==> src/rtl/uart_arb_pkg.sv <==
// Shared constants for the UART transmit arbiter and its clients.
//   - FSM state encodings for the arbiter (idle / owned / draining)
//   - client index assignments on the arbiter's request vector
//   - ASCII control characters used by the text-producing clients
package uart_arb_pkg;

  // Arbiter FSM encodings
  localparam logic [1:0] StIdle  = 2'd0;
  localparam logic [1:0] StOwn   = 2'd1;
  localparam logic [1:0] StDrain = 2'd2;

  // Client slots on the request/grant vectors
  localparam int unsigned CL_DISPLAY = 0;
  localparam int unsigned CL_ECHO    = 1;
  localparam int unsigned CL_STATUS  = 2;

  // ASCII line control
  localparam logic [7:0] CR = 8'h0D;
  localparam logic [7:0] LF = 8'h0A;

endpackage

==> src/rtl/rr_pick.sv <==
// Combinational round-robin selector.
// Picks the first set bit of elig_i scanning last_i+1, last_i+2, ... (wrapping), so the
// previous winner has lowest priority.
//   elig_i   : eligible requester vector
//   last_i   : index of the previous winner
//   winner_o : selected index (0 when valid_o is low)
//   valid_o  : at least one requester is eligible
module rr_pick #(
  parameter int unsigned N    = 3,
  parameter int unsigned IdxW = 2
) (
  input  logic [N-1:0]    elig_i,
  input  logic [IdxW-1:0] last_i,
  output logic [IdxW-1:0] winner_o,
  output logic            valid_o
);

  always_comb begin
    int unsigned idx;
    logic        found;
    idx      = 0;
    found    = 1'b0;
    winner_o = '0;
    for (int unsigned k = 1; k <= N; k++) begin
      idx = (32'(last_i) + k) % N;
      if (!found && elig_i[IdxW'(idx)]) begin
        found    = 1'b1;
        winner_o = IdxW'(idx);
      end
    end
    valid_o = found;
  end

endmodule

==> src/rtl/uart_tx_arbiter.sv <==
// Shares one uart_tx byte transmitter between several byte-stream clients.
// A client owns the UART for a whole message (req held high); ownership is granted
// round-robin. A watchdog reclaims the UART from an owner that holds it without sending.
//   clk_i, rst_ni   : clock, asynchronous active-low reset
//   req_i           : per-client message request (level)
//   cl_start_i      : per-client byte strobe
//   cl_data_i       : per-client byte, client i on [8i+7:8i]
//   cl_busy_o       : per-client busy (always 1 for non-owners)
//   grant_o         : one-hot owner, or zero
//   tx_data_o/tx_start_o/tx_busy_i : uart_tx hookup
//   drop_err_o      : pulse, a non-owner strobed a byte
//   timeout_err_o   : pulse, watchdog released the owner
module uart_tx_arbiter
  import uart_arb_pkg::*;
#(
  parameter int unsigned N_CLIENTS = 3,
  parameter int unsigned TIMEOUT   = 1_000_000,
  parameter int unsigned PEND_MAX  = 4
) (
  input  logic                   clk_i,
  input  logic                   rst_ni,
  input  logic [N_CLIENTS-1:0]   req_i,
  input  logic [N_CLIENTS-1:0]   cl_start_i,
  input  logic [8*N_CLIENTS-1:0] cl_data_i,
  output logic [N_CLIENTS-1:0]   cl_busy_o,
  output logic [N_CLIENTS-1:0]   grant_o,
  output logic [7:0]             tx_data_o,
  output logic                   tx_start_o,
  input  logic                   tx_busy_i,
  output logic                   drop_err_o,
  output logic                   timeout_err_o
);

  localparam int unsigned IdxW = $clog2(N_CLIENTS);
  localparam int unsigned WdW  = $clog2(TIMEOUT + 1);
  localparam int unsigned PcW  = $clog2(PEND_MAX + 1);

  logic [1:0]           state_q, state_d;
  logic [IdxW-1:0]      last_q, last_d;
  logic [N_CLIENTS-1:0] grant_q, grant_d;
  logic [N_CLIENTS-1:0] lockout_q, lockout_d, lock_set;
  logic                 pend_q, pend_d;
  logic [PcW-1:0]       pcnt_q, pcnt_d;
  logic [WdW-1:0]       wdog_q, wdog_d;
  logic [7:0]           tx_data_q, tx_data_d;
  logic                 tx_start_q, tx_start_d;
  logic                 drop_q, drop_d;
  logic                 tmo_q, tmo_d;

  logic [N_CLIENTS-1:0] eligible;
  logic [IdxW-1:0]      pick_idx;
  logic                 pick_valid;
  logic                 owner_busy;
  logic                 accept;

  assign eligible = req_i & ~lockout_q;

  rr_pick #(
    .N    (N_CLIENTS),
    .IdxW (IdxW)
  ) u_pick (
    .elig_i   (eligible),
    .last_i   (last_q),
    .winner_o (pick_idx),
    .valid_o  (pick_valid)
  );

  // Owner is busy while uart_tx is busy or an issued start has not been acknowledged yet.
  assign owner_busy = tx_busy_i | pend_q;
  assign cl_busy_o  = ~grant_q | {N_CLIENTS{owner_busy}};
  // In OWN, last_q is the owner index.
  assign accept     = (state_q == StOwn) && cl_start_i[last_q] && !owner_busy;

  always_comb begin
    state_d    = state_q;
    last_d     = last_q;
    grant_d    = grant_q;
    wdog_d     = wdog_q;
    tmo_d      = 1'b0;
    lock_set   = '0;
    case (state_q)
      StIdle: begin
        if (pick_valid) begin
          grant_d = {{(N_CLIENTS-1){1'b0}}, 1'b1} << pick_idx;
          last_d  = pick_idx;
          wdog_d  = '0;
          state_d = StOwn;
        end
      end
      StOwn: begin
        if (accept) begin
          wdog_d = '0;
        end else if (!owner_busy) begin
          if (wdog_q == WdW'(TIMEOUT - 1)) begin
            tmo_d    = 1'b1;
            lock_set = grant_q;
            wdog_d   = '0;
            state_d  = StDrain;
          end else begin
            wdog_d = wdog_q + 1'b1;
          end
        end
        if (!req_i[last_q]) state_d = StDrain;
      end
      StDrain: begin
        if (!owner_busy) begin
          grant_d = '0;
          state_d = StIdle;
        end
      end
      default: begin
        grant_d = '0;
        state_d = StIdle;
      end
    endcase
  end

  // A lockout survives only while the locked client keeps req high.
  assign lockout_d = (lockout_q | lock_set) & req_i;

  always_comb begin
    pend_d = pend_q;
    pcnt_d = pcnt_q;
    if (accept) begin
      pend_d = 1'b1;
      pcnt_d = '0;
    end else if (pend_q) begin
      if (tx_busy_i || pcnt_q == PcW'(PEND_MAX - 1)) begin
        pend_d = 1'b0;
      end else begin
        pcnt_d = pcnt_q + 1'b1;
      end
    end
  end

  assign tx_start_d = accept;
  assign tx_data_d  = accept ? cl_data_i[{last_q, 3'b000} +: 8] : tx_data_q;
  assign drop_d     = |(cl_start_i & ~grant_q);

  always_ff @(posedge clk_i or negedge rst_ni) begin
    if (!rst_ni) begin
      state_q    <= StIdle;
      last_q     <= IdxW'(N_CLIENTS - 1);
      grant_q    <= '0;
      lockout_q  <= '0;
      pend_q     <= 1'b0;
      pcnt_q     <= '0;
      wdog_q     <= '0;
      tx_data_q  <= '0;
      tx_start_q <= 1'b0;
      drop_q     <= 1'b0;
      tmo_q      <= 1'b0;
    end else begin
      state_q    <= state_d;
      last_q     <= last_d;
      grant_q    <= grant_d;
      lockout_q  <= lockout_d;
      pend_q     <= pend_d;
      pcnt_q     <= pcnt_d;
      wdog_q     <= wdog_d;
      tx_data_q  <= tx_data_d;
      tx_start_q <= tx_start_d;
      drop_q     <= drop_d;
      tmo_q      <= tmo_d;
    end
  end

  assign grant_o       = grant_q;
  assign tx_data_o     = tx_data_q;
  assign tx_start_o    = tx_start_q;
  assign drop_err_o    = drop_q;
  assign timeout_err_o = tmo_q;

endmodule

==> config.mk <==
export PLATFORM = ihp-sg13g2
export DESIGN_NAME = uart_tx_arbiter
export DESIGN_NICKNAME = d
export VERILOG_FILES = /design/src/rtl/uart_arb_pkg.sv /design/src/rtl/rr_pick.sv /design/src/rtl/uart_tx_arbiter.sv
export SDC_FILE = /design/constraint.sdc
export NUM_CORES = 1
export LEC_CHECK = 0
export ABC_AREA = 1
export BUFFER_PORTS_ARGS = -buffer_cell sg13g2_buf_4
export CAP_MARGIN = 25
export CORE_MARGIN = 24
export CORE_UTILIZATION = 50
export CTS_BUF_LIST = sg13g2_buf_16
export CTS_CLUSTER_SIZE = 5
export DETAILED_ROUTE_END_ITERATION = 10
export HOLD_SLACK_MARGIN = 0.12
export PLACE_DENSITY_LB_ADDON = 0.25
export SLEW_MARGIN = 15
export SYNTH_ARGS = -nofsm -noshare
export SYNTH_HDL_FRONTEND = slang
export SYNTH_SLANG_ARGS = --single-unit
==> constraint.sdc <==
create_clock -name clk_i -period 1.31 [get_ports clk_i]
set_input_delay 0.0655 -clock clk_i [delete_from_list [all_inputs] [get_ports clk_i]]
set_output_delay 0.0655 -clock clk_i [all_outputs]
set_load 0.01 [all_outputs]
## Yosys cells after proc, flatten, opt, wreduce, memory -nomap -nowiden

Cells that the tools add are included.

| word-level totals | value |
|---|---|
| bits in registers | 45 |
| word-level logic and storage cells | 107 |
| output and inout bits | 17 |

| cells by class | value |
|---|---|
| equal/unequal tests | 11 |
| multiplexer cells | 45 |
| add/subtract/negate cells | 5 |
| divide/modulo/power cells | 3 |
| magnitude comparators | 4 |
| shift-type cells | 2 |
| reduce and logical (&&, ||, !) cells | 17 |
| bitwise gates (word level) | 9 |

Operators with widths:

| cell | number |
|---|---|
| 32-bit by 2-bit remainder unit with 32-bit output (second input constant) | 3 |
| 20-bit two-way mux | 4 |
| 20-bit case mux with 2 select lines | 1 |
| 3-bit two-way mux | 9 |
| 24-bit by 6-bit indexed part select with 8-bit output | 1 |
| 20-bit by 1-bit adder with 20-bit output (second input constant) | 1 |
| 20-bit equality test (second input constant) | 1 |
| 2-bit two-way mux | 9 |
| 1-bit two-way mux | 15 |
| 2-bit by 3-bit < comparator with 1-bit output (second input constant) | 4 |
| 3-bit != test (second input constant) | 4 |
| 1-bit binary-select mux with 2-bit select | 5 |
| 3-bit AND | 3 |
| 3-bit case mux with 3 select lines | 1 |
| 2-bit by 2-bit adder with 3-bit output (second input constant) | 2 |
| 2-bit != test (second input constant) | 3 |
| 3-bit NOT | 2 |
| 3-bit bitwise OR | 2 |
| 2-bit case mux with 3 select lines | 1 |
| 3-bit AND reduction | 2 |
| 5-bit AND reduction | 1 |
| 1-bit logical AND | 4 |
| 2-bit AND reduction | 2 |
| 2-bit nonzero test | 2 |
| other kinds (12) | 14 |

## Depth between registers and ports, before layout

Gate-level depths: netlist of run 1.

| logic depth | value |
|---|---|
| depth after elaboration | 14 |
| mapped depth | 15 |
| depth with buffers taken out | 15 |

## Modules after synthesis

A second synthesis of run 1 with hierarchy kept.

| unflattened totals | value |
|---|---|
| cell total of the unflattened synthesis | 317 |
| area, all modules | 4515.7 µm² |

By module, submodules not included:

| module | seq. area each (µm²) | area each (µm²) | cells each | times used |
|---|---|---|---|---|
| uart_tx_arbiter | 2204.5 | 4187.3 | 276 | 1 |
| rr_pick | 0.0 | 328.4 | 41 | 1 |

## Least setup slack after synthesis of run 1

OpenSTA, ideal clock, no wires.

| timing | value |
|---|---|
| kind | register to register |
| from | register wdog_q[2] |
| to | register wdog_q[19] |
| slack | -0.118 ns |
| data arrival time | 1.309 ns |
| cell stages (with the launch flop) | 12 |
| path through | dfrbpq_1 > nand3_1 > nor3_2 > nand4_1 > nor3_2 > nand4_1 > nor3_2 > nand3_1 > nand2_2 > nand2_2 > nand2_2 > nand2_2 |

| on the way | value |
|---|---|
| cells in the longest elaborated chain, start to end | 5 |
| elaborated cells on any way between the ends | 6 |
| those cells by class | add/sub (1); eq/ne (1); mux (4) |

RTL lines:

| element | RTL line | text |
|---|---|---|
| start, declared | uart_tx_arbiter.sv:44 | `logic [WdW-1:0] wdog_q, wdog_d;` |
| start signal, assigned | uart_tx_arbiter.sv:160 | `wdog_q <= wdog_d;` |
| 20-bit by 1-bit adder with 20-bit output or 20-bit equality test (tied branches) | uart_tx_arbiter.sv:100, uart_tx_arbiter.sv:94 |  |
| 20-bit two-way mux * | uart_tx_arbiter.sv:94 | `if (wdog_q == WdW'(TIMEOUT - 1)) begin` |
| 20-bit two-way mux * | uart_tx_arbiter.sv:93 | `end else if (!owner_busy) begin` |
| 20-bit two-way mux * | uart_tx_arbiter.sv:91 | `if (accept) begin` |
| 20-bit case mux with 2 select lines * | uart_tx_arbiter.sv:81 | `case (state_q)` |

Mark *: on every way between the ends. The rest lies on a longest branch, timed or not. The select of a mux whose other input is x is not followed.
A chain may end at the register's enable or synchronous reset.

## Worst setup path in the final report of run 1

| timing | value |
|---|---|
| from | register wdog_q[2] |
| to | register wdog_q[17] |

The elaborated chain is that of the path after synthesis.

==> results.sh, run 1 <==
export IMPL_outcome="complete, but fails checks"
export IMPL_violations="setup timing"
export IMPL_post_dp_hpwl_mm=7.520
export IMPL_initial_core_util_pct=51.71
export IMPL_fillers=309
export IMPL_syn_to_final_growth_pct=57.19
export IMPL_wire_per_inst_um=23.62
export IMPL_end_kind="register"
export IMPL_path_max_fanout=3
export IMPL_drc_errors=0
export IMPL_hold_viol=0
export IMPL_finalClockSkew_ps=4.525
export IMPL_finalMaxSlewViolations=0
export IMPL_cts_sink_count=45
export IMPL_cts_buffers=9
export IMPL_synth_area_um2=4391
export IMPL_critPathRequiredTime_ps=1350
export IMPL_synth_top_area_share_pct=50.21
export IMPL_htreeDepth=3
export IMPL_antenna_found_initial=0
export IMPL_rows=24
export IMPL_cts_tree="done"
export IMPL_ys_warn_count=1
export IMPL_clockRootBuffer="buf_16"
export IMPL_setup_viol=29
export IMPL_drive_gt1_share_pct=31.72
export IMPL_cellLeakagePower_nw=167.4
export IMPL_syn_nets=330
export IMPL_core_um2=8491
export IMPL_track_usage_pct=7.310
export IMPL_ys_types=23
export IMPL_dieHeight_um=141.7
export IMPL_routed_wl_mm=11.24
export IMPL_die_w_um=141.7
export IMPL_path_class="register to register"
export IMPL_power_density_nw_per_um2=938.6
export IMPL_grt_pass1_wl_mm=16.45
export IMPL_synth_seq_cells=45
export IMPL_finalPower_w=0.006478
export IMPL_syn_inst=297
export IMPL_nWellTaps=0
export IMPL_grt_max_degree=9
export IMPL_seqCellArea_um2=2214
export IMPL_fin_ws_ps=-261.2
export IMPL_routabilityCongestion=0.5319
export IMPL_drtIter0Drc=243
export IMPL_drv_fanout=0
export IMPL_overflow=0
export IMPL_multi_input_area_um2=2087
export IMPL_ys_top_cells_by_area="dfrbpq_1 (50%), nand2_1 (7.9%), inv_1 (5.7%)"
export IMPL_final_antenna_net_count=0
export IMPL_fmax_mhz=636.5
export IMPL_maxCapViolCount=0
export IMPL_antenna_cells=0
export IMPL_hp_class="primary input to register"
export IMPL_clockBufferDepth=2
export IMPL_syn_area_per_cell_um2=14.78
export IMPL_dr_pass1_iters=4
export IMPL_fin_nets=504
export IMPL_die_area_um2=20080
export IMPL_viasPerCell=5.767
export IMPL_rsz0062_at_grt="true"
export IMPL_fin_hold_ws_ps=156.9
export IMPL_tns_ps=-3084
export IMPL_pin_count=50
export IMPL_maxSlewHeadroom_pct=90.77
export IMPL_clk_pin_slew_worst_paths_ps=20
export IMPL_fin_crit_ps=1571
export IMPL_synth_seq_area_share_pct=50.21
export IMPL_final_core_util_pct=81.28
export IMPL_clock_latency_ps=160
export IMPL_fin_crit_sh_pct=119.9
export IMPL_ir_drop_v=0.01854
export IMPL_grt_pass1_vias=2638
export IMPL_critPathArrivalTime_ps=1610
export IMPL_dr_total_vias=2745
export IMPL_numPortBuffers=49
export IMPL_tightestPinTransition_ps=231.4
export IMPL_start_kind="register"
export IMPL_yosys_area_top_type="dfrbpq_1"
[cells by family after synthesis]
| kind of cell | count (synthesis) | share of synthesized area, % |
|---|---|---|
| AND/OR/NAND/NOR | 125 | 24.96 |
| AO/OA/AOI/OAI | 66 | 14.33 |
| buffers and inverters | 53 | 7.191 |
| flip-flops | 45 | 50.21 |
| multiplexers | 8 | 3.306 |
[Yosys cell counts, drive strengths merged]
| library cell | instances |
|---|---|
| nand2 | 52 |
| nand2b | 2 |
| nand3b | 1 |
| nand3 | 18 |
| nor3 | 9 |
| a21oi | 26 |
| dfrbpq | 45 |
| nor2 | 26 |
| buf | 5 |
| a221oi | 2 |
| o21ai | 27 |
| mux2 | 8 |
| nor2b | 4 |
| a22oi | 11 |
| nor4 | 4 |
| inv | 48 |
| nand4 | 9 |
[power by group]
group	internal, W	switching [W]
combinational	0.00132	0.00126
clock	0.00101	0.000434
sequential	0.00230	0.000151
[metrics by stage]
stage,instance area [um2],instances,setup slack (ps)
detailed placement,5719,423,-124.1
floorplan,4447,297,-117.5
CTS,6575,469,-101.8
global placement,5719,423,-76.33
global route,6902,476,-412.5
finish,6902,476,-261.2
[state kept, by name (all words and copies together) (netlist names)]
name,cells
lockout_q,3
wdog_q,20
state_q,2
pcnt_q,3
pend_q,1
tx_start_o,1
grant_o,3
tx_data_o,8
drop_err_o,1
last_q,2
timeout_err_o,1
[worst paths after layout]
| kind | start | endpoint | slack, ps | cells after the start |
|---|---|---|---|---|
| max in group asynchronous | rst_ni | wdog_q[9] | 370 | 4 |
| hold / removal | cl_data_i[21] | tx_data_o[5] | 160 | 3 |
| setup reg to reg | wdog_q[2] | wdog_q[17] | -260 | 10 |
| hold reg to reg | pcnt_q[2] | pcnt_q[1] | 290 | 1 |
| setup / recovery | wdog_q[2] | wdog_q[17] | -260 | 10 |
| min in group asynchronous | rst_ni | lockout_q[0] | 460 | 2 |
[per-layer routing]
metal | wire length [um] | vias up | track usage, %
Metal1 | - | 1389 | -
Metal2 | 6371 | 1234 | 20.77
Metal3 | 4165 | 122 | 9.790
Metal4 | 707 | 0 | 0
Metal5 | 0 | - | 0
[worst max-delay path, cell delays in order (launching register included)]
cell      delay [ps]
dfrbpq_2         190
nand3_1          130
nor3_2           110
nand4_1          160
nor3_2           120
nand4_1          170
nor3_2           150
nand3_1          200
nand2b_1          90
nand3_1           80
nand2_1           40
[area by class of cell]
cell class,count,area share (%)
clock inverters,7,0.5521
flip-flops and latches,45,32.07
repair buffers,168,27.02
clock buffers,9,5.915
inverters,48,4.206
multi-input cells,199,30.23
[repair_timing]
item | CTS | global route
resized for setup | 18 | 55
endpoints found under the hold margin | 10 | 0
setup buffers | 29 | 14
setup endpoints to repair | 27 | 39
pin swaps | 12 | 19
hold buffers | 10 | 0
[cell usage in the layout, fill, tap and decap left out, types with 3 or more instances in the layout]
cell type       n
nor2_1         17
a22oi_1        11
inv_2           6
buf_8           5
buf_2          11
nand4_1         9
nor2b_2         4
dfrbpq_1       40
inv_1          47
nand2_1        33
nor3_2          7
dfrbpq_2        5
nor4_2          3
nand2_2        19
buf_16         11
mux2_1          8
a21oi_1         9
buf_1          88
nor2_2          9
o21ai_1        27
buf_4          52
a21oi_2        17
nand3_1        18
dlygate4sd3_1  10
Note: power is estimated with default switching activity, not from simulation.
==> inputs of run 2 (changes only) <==
CORE_UTILIZATION = 51   (was 50)
CTS_BUF_LIST = sg13g2_buf_4   (was sg13g2_buf_16)
==> run 2 against run 1 <==
Net effect: the run still ends with setup timing unresolved; clock skew increased by 5.2 ps; sequential share of layout area up 0.98 points; register-to-register slack worse by 20 ps; highest routed layer unchanged; critical endpoint unchanged; core utilization grew 1.9 points; global-route usage grew 0.44 points; sequential power hardly changed; die area fell by 1.3%; sequential cell count is the same; clock-buffer cell count did not move; first-iteration DRC count fell by 7.4%; non-clock buffer count increased by 9; cell count rose by 1.9%.
==> results.sh, run 2 (same netlist as run 1, synthesis figures left out) <==
export IMPL_combPwrFrac_pct=46.2
export IMPL_drive_gt1_share_pct=29.90
export IMPL_cts_buffers=9
export IMPL_wire_per_inst_um=23.85
export IMPL_ir_drop_v=0.01943
export IMPL_place_ws_ps=-161.8
export IMPL_syn_to_final_growth_pct=52.52
export IMPL_finalClockSkew_ps=9.742
export IMPL_outcome="complete, but fails checks"
export IMPL_worstHoldEndpoint="tx_data_o[0]"
export IMPL_wl_metal2_mm=6.660
export IMPL_cts_sink_count=45
export IMPL_multi_input_area_um2=2041
export IMPL_fin_nets=513
export IMPL_p_clk_share_pct=10.6
export IMPL_clockRootBuffer="buf_4"
export IMPL_path_class="register to register"
export IMPL_violations="setup timing"
export IMPL_tightestPinTransition_ps=262.3
export IMPL_largest_reg_flops=20
export IMPL_fin_ws_ps=-282.3
export IMPL_end_kind="register"
export IMPL_r2r_worst_path_cells=11
export IMPL_drtIter0Drc=225
export IMPL_die_w_um=140.8
export IMPL_clk_pin_slew_worst_paths_ps=50
export IMPL_fillers=296
export IMPL_top_register="wdog_q"
export IMPL_finalMaxSlewViolations=0
export IMPL_path_max_fanout=3
export IMPL_fin_crit_ps=1592
export IMPL_routabilityCongestion=0.5015
export IMPL_fin_hold_ws_ps=151.2
export IMPL_clockBufferDepth=2
export IMPL_final_cell_mix="buf_1 (91), buf_4 (61), inv_1 (46)"
export IMPL_initial_core_util_pct=54.52
export IMPL_drv_fanout=0
export IMPL_rows=23
export IMPL_core_um2=8054
export IMPL_grt_max_degree=9
export IMPL_final_antenna_net_count=0
export IMPL_cellLeakagePower_nw=146.1
export IMPL_wl_metal4_um=766
export IMPL_maxSlewHeadroom_pct=89.54
export IMPL_routed_wl_mm=11.57
export IMPL_setup_viol=28
export IMPL_antenna_cells=0
export IMPL_grt_pass1_wl_mm=17.27
export IMPL_drc_errors=0
export IMPL_rrSetupSlack_ps=-280
export IMPL_fmax_mhz=628.0
export IMPL_antenna_found_initial=0
export IMPL_overflow=0
export IMPL_viasPerCell=5.699
export IMPL_dr_total_vias=2764
export IMPL_finalPower_w=0.005643
export IMPL_p_sw_w=0.001726
export IMPL_fin_crit_sh_pct=121.5
export IMPL_start_kind="register"
export IMPL_tns_ps=-3137
export IMPL_power_density_nw_per_um2=842.6
export IMPL_final_core_util_pct=83.15
export IMPL_final_common_cell="buf_1"
export IMPL_power_report_internal_total_w=0.003916
export IMPL_hp_class="primary input to register"
export IMPL_regToRegStartpoint="wdog_q[2]"
export IMPL_wl_metal3_mm=4.138
export IMPL_nWellTaps=0
export IMPL_htreeDepth=3
export IMPL_maxCapViolCount=0
export IMPL_clock_latency_ps=240
export IMPL_hp_start="cl_data_i[0]"
export IMPL_dr_pass1_iters=4
export IMPL_die_area_um2=19820
export IMPL_r2r_end="wdog_q[17]"
export IMPL_grt_pass1_vias=2751
export IMPL_seqCellArea_um2=2214
export IMPL_seqPwrFrac_pct=43.2
export IMPL_worstHoldPathCells=4
export IMPL_critPathArrivalTime_ps=1720
export IMPL_cts_tree="done"
export IMPL_switching_share_pct=30.60
export IMPL_post_dp_hpwl_mm=7.642
export IMPL_pin_count=50
export IMPL_track_usage_pct=7.754
export IMPL_dieHeight_um=140.8
export IMPL_numPortBuffers=49
export IMPL_rsz0062_at_grt="true"
export IMPL_critPathRequiredTime_ps=1430
export IMPL_hold_viol=0
-- run 2: metal layers --
| layer | vias up | track usage [%] | share of wire (%) |
|---|---|---|---|
| Metal1 | 1414 | - | - |
| Metal2 | 1226 | 21.69 | 58 |
| Metal3 | 124 | 10.63 | 36 |
| Metal4 | 0 | 0 | 6.6 |
| Metal5 | - | 0 | 0 |
-- run 2: final cells by class --
cell class                      count  share of cell area, %
Timing Repair Buffer              177                  29.64
Inverter                           48                  4.308
Sequential cell                    45                  33.05
Multi-Input combinational cell    199                  30.48
Clock buffer                        9                  1.951
Clock inverter                      7                 0.5690
-- run 2: worst max-delay path: stages, from the launching register on --
cell      delay (ps)
dfrbpq_2         200
nand3_1          130
nor3_2           120
nand4_1          100
buf_2            110
nor3_2           100
nand4_1          190
nor3_2           150
nand3_1          180
nand2b_1          80
nand3_1           80
nand2_1           40
-- run 2: worst max-delay path by stage --
stage          slack (ps)  cells past startpoint       from          to
2_1_floorplan        -120                     11  wdog_q[2]  wdog_q[19]
3_3_place_gp         -130                     10  wdog_q[1]  wdog_q[19]
3_5_place_dp         -160                     10  wdog_q[1]  wdog_q[19]
4_1_cts              -120                     11  wdog_q[1]  wdog_q[19]
5_1_grt              -400                     11  wdog_q[0]  wdog_q[17]
6_report             -280                     11  wdog_q[2]  wdog_q[17]
-- run 2: repair_timing --
item / CTS / global route
setup buffers: 36 / 16
hold buffers: 15 / 0
gates cloned: 0 / 0
pin swaps: 12 / 28
endpoints found under the hold margin: 19 / 0
resized for setup: 26 / 36
endpoints found under the setup margin: 30 / 36
-- run 2: power by group through the flow --
stage	combinational, W	sequential (W)	clock, W
global route	0.00281	0.00246	0.000657
finish	0.00261	0.00244	0.000599
floorplan	0.00101	0.00243	0
global placement	0.00173	0.00243	0
CTS	0.00208	0.00243	0.000606
detailed placement	0.00177	0.00244	0
-- run 2: metrics by stage --
step | cell area (um2) | instances
after global routing | 6697 | 485
after CTS | 6519 | 489
after detailed placement | 5719 | 423
after global placement | 5719 | 423
after floorplan | 4447 | 297
final | 6697 | 485
==> inputs of run 3 (changes only) <==
CORE_MARGIN = 30   (was 24)
REMOVE_ABC_BUFFERS = 1   (was unset)
==> run 3 against run 2 <==
Net effect: the flow still finishes with violations (setup timing); maximum frequency grew 2.2%; worst hold slack gained 3.7 ps; critical path depth is the same; die area grew 18%; sequential power is essentially flat; cell count shrank 1.2%; first-iteration DRC count grew 22%; setup slack gained 34 ps; global-route usage shrank 1.4 points; total power shrank 6.9%; cell area shrank 2.2%; critical path type unchanged.
==> results.sh, run 3 (same netlist as run 1, synthesis figures left out) <==
export IMPL_outcome="complete, but fails checks"
export IMPL_violations="setup timing"
export IMPL_p_clk_share_pct=11.0
export IMPL_grt_pass1_wl_mm=17.24
export IMPL_cpPeakStageDelay_ps=200
export IMPL_hp_start="cl_data_i[8]"
export IMPL_clockBufferDepth=2
export IMPL_maxCapViolCount=0
export IMPL_grt_max_degree=9
export IMPL_largest_reg_flops=20
export IMPL_routed_wl_mm=11.41
export IMPL_antenna_found_initial=0
export IMPL_top_register="wdog_q"
export IMPL_fin_crit_ps=1558
export IMPL_crit_family="simple AND/OR/NAND/NOR gates"
export IMPL_r2r_worst_path_cells=11
export IMPL_regToRegStartpoint="wdog_q[2]"
export IMPL_pin_count=50
export IMPL_finalClockSkew_ps=6.962
export IMPL_wl_metal3_mm=4.439
export IMPL_maxSlewHeadroom_pct=90.89
export IMPL_overflow=0
export IMPL_clk_pin_slew_worst_paths_ps=50
export IMPL_hold_viol=0
export IMPL_hp_class="primary input to register"
export IMPL_clockRootBuffer="buf_4"
export IMPL_path_cells="nand3_1 -> nor3_2 -> nand4_1 -> nor3_2 -> nand4_1 -> buf_2 -> nor3_2 -> nand3_1 -> nand2b_1 -> nand3_1 -> nand2_1"
export IMPL_fin_cells=479
export IMPL_fmax_mhz=641.9
export IMPL_drive_gt1_share_pct=29.85
export IMPL_initial_core_util_pct=52.52
export IMPL_viasPerCell=5.816
export IMPL_switching_share_pct=31.58
export IMPL_critPathArrivalTime_ps=1670
export IMPL_final_common_cell="buf_1"
export IMPL_setup_viol=26
export IMPL_grt_pass1_vias=2691
export IMPL_p_sw_w=0.001659
export IMPL_final_cell_mix="buf_1 (94), buf_4 (60), inv_1 (43)"
export IMPL_nWellTaps=0
export IMPL_path_buf_inv=1
export IMPL_rows=24
export IMPL_ir_drop_v=0.01623
export IMPL_cts_buffers=9
export IMPL_die_w_um=152.8
export IMPL_dieHeight_um=152.8
export IMPL_wire_per_inst_um=23.82
export IMPL_place_ws_ps=-232.6
export IMPL_drv_fanout=0
export IMPL_fin_nets=511
export IMPL_antenna_cells=0
export IMPL_post_dp_hpwl_mm=8.194
export IMPL_fin_crit_sh_pct=118.9
export IMPL_tightestPinTransition_ps=228.5
export IMPL_finalMaxSlewViolations=0
export IMPL_dr_total_vias=2786
export IMPL_rsz0062_at_grt="true"
export IMPL_combPwrFrac_pct=42.6
export IMPL_routabilityCongestion=0.5334
export IMPL_wl_metal2_mm=6.461
export IMPL_cp_slowest_cell="dfrbpq_2"
export IMPL_htreeDepth=3
export IMPL_cts_tree="done"
export IMPL_seqPwrFrac_pct=46.4
export IMPL_dp_cells=431
export IMPL_drc_errors=0
export IMPL_final_antenna_net_count=0
export IMPL_worstHoldPathCells=4
export IMPL_rrSetupSlack_ps=-250
export IMPL_cts_sink_count=45
export IMPL_fin_ws_ps=-247.8
export IMPL_core_um2=8361
export IMPL_worstHoldEndpoint="tx_data_o[0]"
export IMPL_cellLeakagePower_nw=162.8
export IMPL_start_kind="register"
export IMPL_finalPower_w=0.005252
export IMPL_power_report_internal_total_w=0.003593
export IMPL_power_density_nw_per_um2=802.3
export IMPL_wl_metal4_um=507
export IMPL_track_usage_pct=6.397
export IMPL_path_class="register to register"
export IMPL_end_kind="register"
export IMPL_fin_hold_ws_ps=154.9
export IMPL_clock_latency_ps=230
export IMPL_path_depth=11
export IMPL_syn_to_final_growth_pct=49.09
export IMPL_r2r_end="wdog_q[17]"
export IMPL_critPathRequiredTime_ps=1430
export IMPL_die_area_um2=23340
export IMPL_dr_pass1_iters=5
export IMPL_drtIter0Drc=274
export IMPL_path_max_fanout=3
export IMPL_numPortBuffers=49
-- run 3: stage by stage --
stage / setup TNS, ps / area, um2 / utilization (%)
2_1_floorplan: -6741 / 4340 / -
3_3_place_gp: -2037 / 5734 / 68.58
3_5_place_dp: -3850 / 5734 / 68.58
4_1_cts: -1007 / 6394 / 76.48
5_1_grt: -5031 / 6546 / 78.30
6_report: -2204 / 6546 / 78.30
-- run 3: worst max-delay path by stage --
| stage | startpoint | endpoint |
|---|---|---|
| 2_1_floorplan | last_q[0] | wdog_q[10] |
| 3_3_place_gp | wdog_q[2] | grant_o[0] |
| 3_5_place_dp | wdog_q[1] | wdog_q[18] |
| 4_1_cts | wdog_q[2] | wdog_q[17] |
| 5_1_grt | wdog_q[2] | wdog_q[17] |
| 6_report | wdog_q[2] | wdog_q[17] |
-- run 3: final cells by class --
class                      count  area, um2
clock buffer                   9      130.6
clock inverter                 3      16.33
fill                         360       1814
inverter                      48      275.8
multi-input combinational    199       2063
sequential                    45       2214
timing repair buffer         175       1847
-- run 3: timing repair --
item                                   4_1_cts  5_1_grt
resized for setup                           40       25
setup endpoints to repair                   34       35
endpoints found under the hold margin       17        0
hold buffers                                15        0
setup buffers                               15        8
pin swaps                                   20       12
-- run 3: worst register-to-register path, stage by stage (launching register included) --
cell and delay [ps]:
dfrbpq_2 200, nand3_1 120, nor3_2 100, nand4_1 180, nor3_2 150, nand4_1 110
buf_2 110, nor3_2 90, nand3_1 170, nand2b_1 90, nand3_1 80, nand2_1 40
-- run 3: metal layers --
metal | up-vias | track usage, % | share of wire [%]
Metal5 | - | 0 | 0
Metal2 | 1285 | 17.51 | 57
Metal3 | 100 | 8.928 | 39
Metal1 | 1401 | - | -
Metal4 | 0 | 0.1531 | 4.4
-- run 3: power by group through the flow --
stage / Combinational (W) / Sequential [W] / Clock (W)
floorplan: 0.000846 / 0.00246 / 0
CTS: 0.00201 / 0.00243 / 0.000575
finish: 0.00224 / 0.00244 / 0.000576
global placement: 0.00169 / 0.00242 / 0
detailed placement: 0.00173 / 0.00243 / 0
global route: 0.00242 / 0.00246 / 0.000629
